==> config.mk <==
export PLATFORM = asap7
export DESIGN_NAME = wptr_full_ctrl
export DESIGN_NICKNAME = d
export VERILOG_FILES = /design/src/rtl/fifo_pkg.sv /design/src/rtl/sync_gray.sv /design/src/rtl/wptr_full_ctrl.sv
export SDC_FILE = /design/constraint.sdc
export NUM_CORES = 1
export LEC_CHECK = 0
export BUFFER_PORTS_ARGS = -buffer_cell BUFx2_ASAP7_75t_R
export CORE_UTILIZATION = 38
export CORNER = BC
export DETAILED_ROUTE_END_ITERATION = 8
export PLACE_DENSITY = 0.61
export SLEW_MARGIN = 20
export SYNTH_ARGS = -nofsm -noshare
export SYNTH_HDL_FRONTEND = slang
export SYNTH_SLANG_ARGS = --single-unit
==> constraint.sdc <==
# times in ps, capacitances in fF
create_clock -name wclk -period 300 [get_ports wclk]
set_input_delay 60 -clock wclk [delete_from_list [all_inputs] [get_ports wclk]]
set_output_delay 60 -clock wclk [all_outputs]
set_load 2 [all_outputs]
==> src/rtl/fifo_pkg.sv <==
// Shared async-FIFO helpers: Gray/binary conversion and depth derivation.
// Used by both the write-side and read-side pointer blocks.
package fifo_pkg;

    function automatic int unsigned depth_of(input int unsigned asize);
        return 32'd1 << asize;
    endfunction

    // Narrower pointers are zero-extended in and truncated out by the caller.
    function automatic logic [31:0] bin2gray(input logic [31:0] b);
        return b ^ (b >> 1);
    endfunction

    function automatic logic [31:0] gray2bin(input logic [31:0] g);
        logic [31:0] b;
        b = '0;
        for (int i = 0; i < 32; i++) begin
            b[i] = ^(g >> i);
        end
        return b;
    endfunction

endpackage

==> src/rtl/sync_gray.sv <==
// Multi-flop synchroniser for a Gray-coded pointer crossing clock domains.
// Synchronous active-high reset clears every stage.
module sync_gray #(
    parameter int WIDTH  = 5,
    parameter int STAGES = 2
) (
    input  logic             clk,
    input  logic             rst,
    input  logic [WIDTH-1:0] d,
    output logic [WIDTH-1:0] q
);

    logic [WIDTH-1:0] stage [STAGES];

    always_ff @(posedge clk) begin
        if (rst) begin
            for (int i = 0; i < STAGES; i++) begin
                stage[i] <= '0;
            end
        end else begin
            stage[0] <= d;
            for (int i = 1; i < STAGES; i++) begin
                stage[i] <= stage[i-1];
            end
        end
    end

    assign q = stage[STAGES-1];

endmodule

==> src/rtl/wptr_full_ctrl.sv <==
// Write-side pointer/flag controller for the async FIFO: Gray write pointer,
// full / almost-full flags, fill count and sticky overflow error.
module wptr_full_ctrl
    import fifo_pkg::*;
#(
    parameter int ADDRSIZE    = 4,
    parameter int SYNC_STAGES = 2
) (
    input  logic                wclk,
    input  logic                wrst,
    input  logic                winc,
    input  logic [ADDRSIZE:0]   rptr,
    input  logic [ADDRSIZE:0]   afull_thresh,
    input  logic                wovf_clr,
    output logic [ADDRSIZE-1:0] waddr,
    output logic [ADDRSIZE:0]   wptr,
    output logic                wfull,
    output logic                walmost_full,
    output logic [ADDRSIZE:0]   wcount,
    output logic                wovf
);

    localparam int PW = ADDRSIZE + 1;

    logic [PW-1:0] wbin;
    logic [PW-1:0] wq_rptr;
    logic [PW-1:0] rbin_s;
    logic [PW-1:0] wbinnext;
    logic [PW-1:0] wgraynext;
    logic [PW-1:0] cnt_next;
    logic          wen;
    logic          full_next;

    sync_gray #(
        .WIDTH (PW),
        .STAGES(SYNC_STAGES)
    ) u_rptr_sync (
        .clk(wclk),
        .rst(wrst),
        .d  (rptr),
        .q  (wq_rptr)
    );

    assign rbin_s    = PW'(gray2bin(32'(wq_rptr)));
    assign wen       = winc & ~wfull;
    assign wbinnext  = wbin + PW'(wen);
    assign wgraynext = PW'(bin2gray(32'(wbinnext)));
    assign cnt_next  = wbinnext - rbin_s;

    // Full when the write pointer is exactly one lap ahead of the read pointer.
    assign full_next = (wgraynext ==
        {~wq_rptr[ADDRSIZE:ADDRSIZE-1], wq_rptr[ADDRSIZE-2:0]});

    assign waddr = wbin[ADDRSIZE-1:0];

    always_ff @(posedge wclk) begin
        if (wrst) begin
            wbin         <= '0;
            wptr         <= '0;
            wfull        <= 1'b0;
            walmost_full <= 1'b0;
            wcount       <= '0;
            wovf         <= 1'b0;
        end else begin
            wbin         <= wbinnext;
            wptr         <= wgraynext;
            wfull        <= full_next;
            walmost_full <= (cnt_next >= afull_thresh);
            wcount       <= cnt_next;
            wovf         <= (wovf & ~wovf_clr) | (winc & wfull);
        end
    end

endmodule

# Word level (Yosys, flattened, before mapping)
# Memory sizes are Yosys's and may differ from the RTL's.
# Cells that the tools add are included.
word_totals:
  wordCells: 31
  regBits: 18
  mem_bits_rw: 10
  mem_count: 1
  in_bits: 14
op_classes:
  bitwise_logic: 10
  n_addsub: 2
  n_eq_ne: 1
  n_mux: 5
  n_lt_le_gt_ge: 1
  reduce_logical: 5
mem_list:
  columns: ["memory", "depth", "width", "rd", "rd_clocked_by_memory_dff", "write_ports", "line_no", "source"]
  rows:
  - ["u_rptr_sync.stage", 2, 5, 2, 0, 2, "sync_gray.sv:13", "logic [WIDTH-1:0] stage [STAGES];"]
ops:
  columns: ["op", "count"]
  rows:
  - ["$reduce_xor A32 Y1", 5]
  - ["$mux W5", 2]
  - ["$add A5 B1 Y5", 1]
  - ["$eq A5 B5 Y1", 1]
  - ["$ge A5 B5 Y1", 1]
  - ["$sub A5 B5 Y5", 1]
  - ["$xor A5 B4 Y5", 1]
  - ["$and A1 B1 Y1", 3]
  - ["$mux W1", 3]
  - ["$or A1 B1 Y1", 3]
  - ["$not A1 Y1", 2]
  - ["$not A2 Y2", 1]

# Longest topological paths before layout
# Gate-level depths: netlist (run 1).
logic_depth:
  ltp_word: 5
  depth_mapped: 12
  depth_no_buf: 11

# Hierarchy
# Synthesis (run 1) repeated with hierarchy kept, for this count alone.
hier_totals:
  cells_unflattened: 152
  hier_area_um2: 20.893
by_module_without_submodules:
  columns: ["mod", "cells_per_inst", "area_per_inst_um2", "n_inst", "seq_area_each_um2"]
  rows:
  - ["wptr_full_ctrl", 120, 15.936, 1, 4.957]
  - ["sync_gray", 32, 4.957, 1, 2.916]

# Worst setup path after synthesis (run 1)
# No wires, ideal clock.
synth_path:
  path_type: "register to register"
  startpoint: "memory u_rptr_sync.stage[1][2], in the netlist u_rptr_sync.stage[0][7]"
  endpoint: "register walmost_full"
  synth_period_minus_slack_ps: 318.9
  path_buffers: 1
  path_slack_ps: -18.9
  arrival_ps: 308.6
  setup_time_ps: 10.3
  stages_incl_launch_ff: 13
  path_cell_list: "DFFHQNx1 BUFx3 XOR2x1 XOR2x2 XNOR2x2 OR2x2 FAx1 FAx1 INVx1 OA211x2 AOI221x1 AND3x1 OR4x1"
synth_rtl:
  columns: ["item", "line_no", "source"]
  rows:
  - ["start, declared", "sync_gray.sv:13", null]
  - ["end signal, assigned", "wptr_full_ctrl.sv:68", "walmost_full <= (cnt_next >= afull_thresh);"]
  - ["end, declared", "wptr_full_ctrl.sv:18", "output logic walmost_full,"]

==> run_results.csv, run 1 <==
group,metric,value,unit
status,status,"finished, violations left",
status,violations,"negative setup slack",
clock_tree,cts_sinks,27,
critical_path,worstPathCellList,"XOR2x1, XOR2x2, XNOR2x2, OR2x2, FAx1, FAx1, BUFx3, INVx2, OA211x2, AOI221x1, AND4x1, OR4x1",
drt,via_per_inst,5.42,
sta,fin_ws,-7.16,ps
layout,fin_nets,218,
floorplanning,start_util,39.3,%
grt,grt_pass1_vias,1384,
drt,ant_nets,0,
grt,gr-total-overflow,0,
critical_path,worstSetupPathType,"register to register",
floorplanning,die_h,9.49,µm
critical_path,crit_family,"XOR/XNOR gates",
layout,antennaDiodeCount,0,
drt,drt_iter0_drc,38,
pwr,p_leak,0.0177,µW
critical_path,cp_num_buf_inv,2,
critical_path,cp_common_cell,"FAx1",
critical_path,path_max_fanout,3,
synthesis,avgSynthCellArea,0.139,µm²
drt,firstDrtPassIters,2,
synthesis,syn_inst,154,
clock_tree,cts_hold_buf,0,
synthesis,synth_area,21.3,µm²
sta,tightest_slew,75.1,ps
sta,relSlewSlack,76.5,%
critical_path,cpMaxStageDelayCell,"DFFHQNx1",
synthesis,yosys.area_share.simple,24.4,%
clock_tree,ctsLongestPathBuffers,2,
sta,fmax,3.26,GHz
clock_tree,clock-root-buffer,"BUFx2",
sta,fin_setup_tns,-7.16,ps
synthesis,synth_ff_type,"DFFHQNx1",
placement,gp_congestion,0.536,
synthesis,synth-seq-cells,27,
sta,setup_violations,1,
sta,grt_setup_unrepaired,"true",
critical_path,crit_arrival,338,ps
critical_path,max_stage_delay,48,ps
floorplanning,die_w,9.49,µm
synthesis,async_reset_ff_share,0,%
clock_tree,clkTransAtPathRegs,35,ps
placement,hpwlAfterDp,288,µm
pwr,total_power,391,µW
synthesis,synth.distinct_cells,32,
sta,finalMaxSlewViolations,0,
sta,hold_ws,29.2,ps
layout,finalCoreUtilization,49.6,%
drt,num_vias,1381,
pwr,max-vdd-ir-drop,0.00313,V
synthesis,yosysSeqAreaShare,36.9,%
synthesis,synth_compound_area_share,10.7,%
synthesis,synth_fa_ha_area_share,1.91,%
clock_tree,clk_latency,39,ps
floorplanning,dieArea,90.1,µm²
floorplanning,ios,31,
sta,hold_viol_final,0,
layout,area_growth,26.3,%
synthesis,synth_warnings,1,
floorplanning,core.rowCount,27,
critical_path,required,331,ps
layout,drive_gt1_share,51.7,%
sta,period_share,102,%
drt,drc,0,
critical_path,end_kind,"register",
clock_tree,cts_tree,"built",
sta,skew,3.66,ps
run,max_cap_viol_count,0,
synthesis,synth_comb_area_leader,"simple AND/OR/NAND/NOR gates",
worst_hold_path,hold_path_depth,2,
critical_path,cp.depth,12,
floorplanning,core,54.3,µm²
critical_path,ff2ff_path_depth,12,
grt,grt_pass1_wl,564,µm
synthesis,synth_xor_area_share,18.9,%
critical_path,worst_setup_path_start_kind,"register",
grt,grt_max_degree,17,
pwr,powerDensity,14500,mW/mm²
placement,port_buffers,30,
clock_tree,cts_made_buffers,3,
sta,finalCriticalPeriod,307,ps
worst_hold_path,hold_path_class,"input pin to register",
synthesis,syn-num-nets,170,
drt,wl,348,µm
grt,grtUsageTotal,4.94,%
drt,wl_per_cell,1.36,µm
clock_tree,htreeDepth,1,
## registers in the layout, summed over array words and instances (netlist names)
name,flops
u_rptr_sync.stage,10
wbin,5
wcount,5
wptr,4
walmost_full,1
wfull,1
wovf,1
## power by group
part           switching, µW  internal (µW)  leakage [µW]
Clock                   44.2           58.4      0.000587
Combinational           56.9           72.7        0.0128
Sequential              6.09            152       0.00436
## what timing repair did
item | CTS | global route
setup buffers | 0 | 1
cloned | 0 | 0
pin swaps | 0 | 0
resized for setup | 1 | 0
setup endpoints to repair | 1 | 1
## cells in the final DEF (no fill, tap or decap), types with 2 or more instances in the layout
cell type,instances
AOI221x1,2
INVx1,24
XNOR2x2,20
AND2x2,14
OA31x2,3
OR2x2,2
OR4x1,2
AND3x1,8
INVx2,2
AND4x1,3
XOR2x2,4
BUFx3,18
NOR2x1,14
FAx1,2
OR3x1,3
OA211x2,2
NAND2x1,4
DFFHQNx1,27
BUFx2,33
## cell usage after synthesis (3+ instances only)
cell,instances,area [µm²]
OR3x1,3,0.262
INVx1,25,1.09
AND3x1,8,0.700
XOR2x2,4,0.642
NAND2x1,4,0.350
AND4x1,3,0.306
OA31x2,3,0.656
NOR2x1,14,1.22
XNOR2x2,20,3.21
BUFx2,3,0.219
DFFHQNx1,27,7.87
AND2x2,14,1.22
## worst reg2reg max path: stages, from the launching register on
cell,delay [ps]
DFFHQNx1,48
XOR2x1,23
XOR2x2,28
XNOR2x2,26
OR2x2,18
FAx1,27
FAx1,35
BUFx3,19
INVx2,5
OA211x2,22
AOI221x1,15
AND4x1,24
OR4x1,12
## metal layers
layer / vias to the layer above / global-route usage, % / wire (µm)
M7: - / 0 / 0
M6: 0 / 0 / 0
M5: 0 / 1.78 / 13
M4: 19 / 2.39 / 35
M3: 78 / 10.3 / 169
M2: 711 / 9.48 / 129
M1: 573 / - / -
## cell type report
| type | count | area [µm²] |
|---|---|---|
| clock buffer | 4 | 0.656 |
| timing repair buffer | 48 | 3.76 |
| multi-input combinational | 96 | 11.9 |
| inverter | 26 | 1.17 |
| sequential | 27 | 7.87 |
| fill | 256 | 27.4 |
| tap | 54 | 1.57 |
## path summary, 6_finish.rpt
path | slack (ps) | endpoint | from
worst max-delay path | -7 | walmost_full$_SDFF_PP0_ | u_rptr_sync.stage[0][7]$_SDFF_PP0_
worst min-delay path | 29 | u_rptr_sync.stage[0][2]$_SDFF_PP0_ | rptr[2]
worst max register to register | -7 | walmost_full$_SDFF_PP0_ | u_rptr_sync.stage[0][7]$_SDFF_PP0_
worst min register to register | 35 | u_rptr_sync.stage[0][9]$_SDFF_PP0_ | u_rptr_sync.stage[0][4]$_SDFF_PP0_
## logic make-up after synthesis
kind of cell,count (synthesis)
buffers and inverters,31
adder cells (fa/ha/maj),2
flip-flops,27
AND/OR/NAND/NOR,55
AO/OA/AOI/OAI,14
XOR/XNOR,25
## per-stage QoR
stage	std cells	setup slack [ps]	area, µm²
after global routing	255	-17.2	26.9
final	255	-7.16	26.9
after global placement	250	-11.4	26.2
after floorplan	154	-16.2	21.3
after CTS	254	-8.71	26.9
after detailed placement	250	-17.7	26.2
No activity file was read; power rests on OpenSTA's default activity.
==> run 2: changes to the inputs <==
--- a/config.mk
+++ b/config.mk
@@ -6,6 +6,7 @@
 export NUM_CORES = 1
 export LEC_CHECK = 0
 export BUFFER_PORTS_ARGS = -buffer_cell BUFx2_ASAP7_75t_R
+export CORE_ASPECT_RATIO = 0.7
 export CORE_UTILIZATION = 38
 export CORNER = BC
 export DETAILED_ROUTE_END_ITERATION = 8
==> run 2 against run 1 <==
  * The flow still finishes with violations (negative setup slack)
  * Sequential share of layout area up 0.45 points
  * Cell area decreased by 1.5%
  * Final cell count decreased by 3.5%
  * Critical endpoint unchanged
  * Largest cell class unchanged
  * Critical path depth stayed put
  * Hold slack got worse by 0.23 ps
  * Combinational power hardly changed
==> run_results.csv, run 2 (same netlist as run 1, synthesis figures left out) <==
group,metric,value,unit
layout,fin_area,26.5,µm²
pwr,p_leak,0.0175,µW
critical_path,worst_setup_path_start_kind,"register",
layout,antennaDiodeCount,0,
critical_path,path_max_fanout,3,
grt,gr-total-overflow,0,
floorplanning,core,52.9,µm²
critical_path,cpMaxStageDelayCell,"DFFHQNx1",
status,violations,"negative setup slack",
floorplanning,ios,31,
pwr,max-vdd-ir-drop,0.00383,V
floorplanning,die_w,11.0,µm
critical_path,worstSetupPathType,"register to register",
critical_path,cp_common_cell,"FAx1",
floorplanning,dieArea,90.6,µm²
drt,drt_iter0_drc,11,
layout,final_common_cell,"BUFx2",
critical_path,cp_num_buf_inv,2,
clock_tree,clkTransAtPathRegs,35,ps
sta,setup_violations,1,
status,status,"finished, violations left",
layout,final.fill_count,283,
sta,finalMaxSlewViolations,0,
critical_path,crit_arrival,336,ps
sta,hold_viol_final,0,
layout,largest_reg_flops,10,
drt,ant_nets,0,
layout,drive_gt1_share,52.0,%
grt,use_m2,10.8,%
critical_path,required,331,ps
layout,largestRegisters,"u_rptr_sync.stage (10), wbin (5), wcount (5)",
floorplanning,start_util,40.3,%
pwr,powerDensity,13800,mW/mm²
floorplanning,die_h,8.27,µm
layout,ff_latch_area,7.87,µm²
layout,multi_input_area,11.9,µm²
layout,mostFrequentLayoutCells,"BUFx2, DFFHQNx1, INVx1, XNOR2x2, BUFx3",
layout,finalCoreUtilization,50.1,%
grt,grt_pass1_vias,1352,
grt,grtUsageTotal,4.85,%
layout,regMostFlops,"u_rptr_sync.stage",
placement,port_buffers,30,
drt,firstDrtPassIters,2,
sta,grt_setup_unrepaired,"true",
clock_tree,cts_made_buffers,3,
clock_tree,clock-root-buffer,"BUFx2",
layout,fin_cells,246,
sta,finalCriticalPeriod,305,ps
sta,fin_ws,-4.91,ps
layout,fin_nets,219,
placement,gp_congestion,0.560,
sta,hold_ws,29.0,ps
placement,place_area,26.0,µm²
sta,period_share,102,%
drt,num_vias,1356,
drt,drc,0,
critical_path,worstPathCellList,"XOR2x1, XOR2x2, XNOR2x2, OR2x2, FAx1, FAx1, BUFx3, INVx2, OA211x2, AOI221x1, AND4x1, OR4x1",
grt,grt_use_m3,9.40,%
floorplanning,core.rowCount,22,
drt,wl_per_cell,1.37,µm
drt,via_per_inst,5.51,
grt,grt_pass1_wl,571,µm
grt,grt_max_degree,16,
clock_tree,cts_sinks,27,
grt,use_m4,1.98,%
sta,skew,4.84,ps
clock_tree,htreeDepth,1,
sta,tightest_slew,74.2,ps
critical_path,crit_family,"XOR/XNOR gates",
clock_tree,cts_hold_buf,0,
critical_path,end_kind,"register",
run,max_cap_viol_count,0,
placement,place_ws,-7.83,ps
worst_hold_path,hold_path_class,"input pin to register",
placement,hpwlAfterDp,285,µm
clock_tree,ctsLongestPathBuffers,2,
clock_tree,cts_tree,"built",
drt,wl,338,µm
sta,fmax,3.28,GHz
sta,relSlewSlack,76.8,%
critical_path,max_stage_delay,47,ps
placement,placedCellCount,241,
clock_tree,clk_latency,39,ps
grt,busiest_layer,"M2",
layout,area_growth,24.4,%
## run 2: timing repair
| item | CTS | global route |
|---|---|---|
| gates resized for setup | 1 | 0 |
| endpoints found under the setup margin | 1 | 1 |
| setup buffers | 1 | 0 |
## run 2: worst reg2reg max path, stage by stage (launching register included)
cell and delay, ps:
DFFHQNx1 47, XOR2x1 23, XOR2x2 27, XNOR2x2 26
OR2x2 18, FAx1 26, FAx1 35, BUFx3 19
INVx2 5, OA211x2 22, AOI221x1 14, AND4x1 24
OR4x1 12
## run 2: worst paths after layout
check	cells after the start	slack (ps)	endpoint	from
max	12	-5	walmost_full$_SDFF_PP0_	u_rptr_sync.stage[0][7]$_SDFF_PP0_
max reg2reg	12	-5	walmost_full$_SDFF_PP0_	u_rptr_sync.stage[0][7]$_SDFF_PP0_
min	2	29	u_rptr_sync.stage[0][2]$_SDFF_PP0_	rptr[2]
min reg2reg	1	34	u_rptr_sync.stage[0][5]$_SDFF_PP0_	u_rptr_sync.stage[0][0]$_SDFF_PP0_
## run 2: layout make-up
class                           instances  area share (%)
Sequential cell                        27            29.7
Multi-Input combinational cell         96            44.9
Clock buffer                            4            1.70
Timing Repair Buffer                   49            14.5
Tap cell                               44            4.84
Inverter                               26            4.40
## run 2: power breakdown
| group | internal, µW | leakage (µW) | switching, µW | total, µW |
|---|---|---|---|---|
| registers | 152 | 0.00436 | 6.17 | 158 |
| logic | 74.0 | 0.0128 | 56.5 | 131 |
| clock network | 36.6 | 0.000359 | 41.7 | 78.3 |
## run 2: per-stage QoR
stage | total power [µW] | setup TNS (ps)
2_1_floorplan | 258 | -16.2
3_3_place_gp | 293 | -2.78
3_5_place_dp | 294 | -7.83
4_1_cts | 370 | -5.64
5_1_grt | 378 | -15.9
6_report | 367 | -4.91
## run 2: layer usage
metal	wire [µm]	part of all wire (%)
M2	139	41
M3	155	46
M4	30	8.9
M5	13	3.8
M6	0	0
M7	0	0
==> run 3: changes to the inputs <==
--- a/config.mk
+++ b/config.mk
@@ -5,13 +5,16 @@
 export SDC_FILE = /design/constraint.sdc
 export NUM_CORES = 1
 export LEC_CHECK = 0
+export ABC_CLOCK_PERIOD_IN_PS = 300
 export BUFFER_PORTS_ARGS = -buffer_cell BUFx2_ASAP7_75t_R
 export CORE_ASPECT_RATIO = 0.7
 export CORE_UTILIZATION = 38
 export CORNER = BC
 export DETAILED_ROUTE_END_ITERATION = 8
-export PLACE_DENSITY = 0.61
+export PLACE_DENSITY_LB_ADDON = 0.3
 export SLEW_MARGIN = 20
 export SYNTH_ARGS = -nofsm -noshare
 export SYNTH_HDL_FRONTEND = slang
+export SYNTH_HIERARCHICAL = 1
+export SYNTH_MINIMUM_KEEP_SIZE = 0
 export SYNTH_SLANG_ARGS = --single-unit
==> run 3 against run 2 <==
  * Total power fell by 0.77%
  * Critical path type unchanged
  * Hold slack got worse by 2.3 ps
  * Cell area fell by 2.3%
  * Synthesized cell count fell by 1.3%
  * Utilization fell by 0.56 points
  * Register-to-register slack got worse by 15 ps
  * First-iteration DRC count rose to 3.0 times the previous value
  * Sequential cell count did not move
  * The run still ends with negative setup slack unresolved
  * Worst setup slack got worse by 15 ps
  * Combinational power rose by 11%
==> run_results.csv, run 3 <==
group,metric,value,unit
clock_tree,post_cts_resized,0,
critical_path,worstPathCellList,"INVx1, XOR2x2, XNOR2x2, XNOR2x2, NAND2x2, FAx1, BUFx3, AND3x1, AND3x1, OR5x1, OA222x2, OA211x2, OAI22x1",
sta,tightest_slew,92.1,ps
pwr,p_leak,0.0176,µW
sta,relSlewSlack,71.2,%
sta,hold_viol_final,0,
synthesis,async_reset_ff_share,0,%
layout,final_common_cell,"BUFx2",
synthesis,syn-num-nets,168,
critical_path,end_kind,"register",
floorplanning,core,52.3,µm²
sta,grt_setup_unrepaired,"true",
floorplanning,core.rowCount,22,
drt,wl,309,µm
grt,gr-total-overflow,0,
placement,port_buffers,30,
layout,regMostFlops,"u_rptr_sync/stage",
sta,period_share,107,%
grt,grt_pass1_vias,1286,
clock_tree,cts_tree,"built",
drt,wl_per_cell,1.27,µm
synthesis,yosysSeqAreaShare,37.7,%
status,violations,"negative setup slack",
synthesis,ys_top_cells_by_count,"DFFHQNx1, INVx1, XNOR2x2",
floorplanning,die_w,10.9,µm
clock_tree,cts_made_buffers,3,
sta,skew,4.99,ps
sta,finalMaxSlewViolations,0,
drt,drt_iter0_drc,33,
layout,area_growth,24.1,%
clock_tree,cts_hold_buf,0,
sta,fin_setup_tns,-19.8,ps
layout,mostFrequentLayoutCells,"BUFx2, DFFHQNx1, INVx1, BUFx3, XNOR2x2",
synthesis,synth_ff_type,"DFFHQNx1",
clock_tree,htreeDepth,1,
grt,grt_max_degree,21,
status,status,"finished, violations left",
floorplanning,die_h,8.20,µm
synthesis,yosysMostFrequentCell,"DFFHQNx1",
drt,num_vias,1279,
layout,largest_reg_flops,10,
pwr,internal_power,252,µW
critical_path,worst_setup_path_start_kind,"register",
placement,place_ws,-36.7,ps
layout,finalCoreUtilization,49.6,%
grt,grt_pass1_wl,535,µm
critical_path,cp_num_buf_inv,2,
run,max_cap_viol_count,0,
critical_path,cpMaxStageDelayCell,"FAx1",
clock_tree,clkTransAtPathRegs,38,ps
layout,drive_gt1_share,56.3,%
floorplanning,start_util,40.0,%
drt,via_per_inst,5.26,
pwr,clockPowerShare,17.5,%
synthesis,synth_top_cell_area_share,37.7,%
placement,gp_congestion,0.503,
synthesis,syn_inst,152,
synthesis,yosysTopAreaCell,"DFFHQNx1",
pwr,power_frac_comb,39.7,%
clock_tree,ctsLongestPathBuffers,2,
sta,fin_ws,-19.8,ps
synthesis,synth.distinct_cells,33,
pwr,seqPwrFrac,42.8,%
critical_path,max_stage_delay,40,ps
layout,final.fill_count,260,
layout,fin_nets,216,
clock_tree,cts_sinks,27,
sta,setup_violations,1,
placement,hpwlAfterDp,267,µm
critical_path,crit_arrival,347,ps
pwr,powerDensity,14100,mW/mm²
critical_path,crit_family,"XOR/XNOR gates",
critical_path,required,327,ps
clock_tree,clk_latency,40,ps
drt,drc,0,
synthesis,synth-seq-cells,27,
layout,largestRegisters,"u_rptr_sync/stage (10), wbin (5), wcount (5)",
floorplanning,ios,31,
worst_hold_path,hold_path_class,"input pin to register",
synthesis,synthTopCellsByArea,"DFFHQNx1, XNOR2x2, NOR2x1, INVx1, AND2x2",
layout,antennaDiodeCount,0,
sta,finalCriticalPeriod,320,ps
pwr,netSwitchingFraction,30.7,%
synthesis,synth_area,20.9,µm²
floorplanning,dieArea,89.1,µm²
clock_tree,clock-root-buffer,"BUFx2",
pwr,max-vdd-ir-drop,0.00406,V
drt,ant_nets,0,
sta,fmax,3.13,GHz
critical_path,path_max_fanout,5,
drt,firstDrtPassIters,2,
critical_path,worstSetupPathType,"register to register",
pwr,p_sw,112,µW
grt,grtUsageTotal,4.54,%
synthesis,synth_warnings,33,
synthesis,avgSynthCellArea,0.137,µm²
## run 3: timing repair
item | 4_1_cts | 5_1_grt
setup buffers | 2 | 0
cloned | 0 | 0
setup endpoints to repair | 1 | 1
pin swaps | 9 | 4
## run 3: power groups by stage
stage	registers [µW]	logic [µW]	clock network (µW)
2_1_floorplan	161	107	0
3_3_place_gp	161	141	0
3_5_place_dp	161	142	0
4_1_cts	156	145	64.8
5_1_grt	157	151	68.1
6_report	156	145	63.6
## run 3: kinds of logic after synthesis
group,Yosys count,synth area share [%]
simple gates,50,23.3
buf+inv,37,10.0
flops,27,37.7
xor+xnor,23,17.7
compound gates,11,8.09
fa+ha+maj,4,3.21
## run 3: layout make-up
cell class                 instances  area [µm²]  share of cell area (%)
tap                               44        1.28                    4.95
clock inverter                     1       0.117                   0.450
multi-input combinational         88        11.0                    42.4
clock buffer                       3       0.219                   0.844
sequential                        27        7.87                    30.4
inverter                          29        1.43                    5.51
timing repair buffer              51        4.02                    15.5
## run 3: routing by layer
| metal | wire length [µm] | vias up | global-route usage [%] |
|---|---|---|---|
| M6 | 0 | 0 | 0 |
| M2 | 137 | 654 | 9.66 |
| M7 | 0 | - | 0 |
| M5 | 12 | 0 | 1.44 |
| M1 | - | 554 | - |
| M4 | 25 | 15 | 2.43 |
| M3 | 134 | 56 | 8.67 |
## run 3: final timing paths
path / slack (ps) / start / end / cells after the start
setup reg to reg: -20 / u_rptr_sync/stage[0][8]$_SDFF_PP0_ / walmost_full$_SDFF_PP0_ / 13
hold / removal: 27 / rptr[4] / u_rptr_sync/stage[0][4]$_SDFF_PP0_ / 2
hold reg to reg: 35 / u_rptr_sync/stage[0][2]$_SDFF_PP0_ / u_rptr_sync/stage[0][7]$_SDFF_PP0_ / 1
setup / recovery: -20 / u_rptr_sync/stage[0][8]$_SDFF_PP0_ / walmost_full$_SDFF_PP0_ / 13
## run 3: worst register-to-register path, delay by kind of cell (launching register included)
kind / cells / stage delay (ps)
AO/OA/AOI/OAI: 3 / 57
buffers and inverters: 2 / 30
adder cells (fa/ha/maj): 1 / 40
AND/OR/NAND/NOR: 4 / 63
XOR/XNOR: 3 / 78
flip-flops: 1 / 40
## run 3: metrics by stage
stage	area, µm²	hold WS, ps	cells	total power (µW)
after floorplan	21.0	32.6	152	268
after global placement	25.4	33.0	237	302
after global routing	25.9	25.0	243	376
after detailed placement	25.4	33.1	237	303
final	25.9	26.7	243	364
after CTS	25.9	26.5	243	366
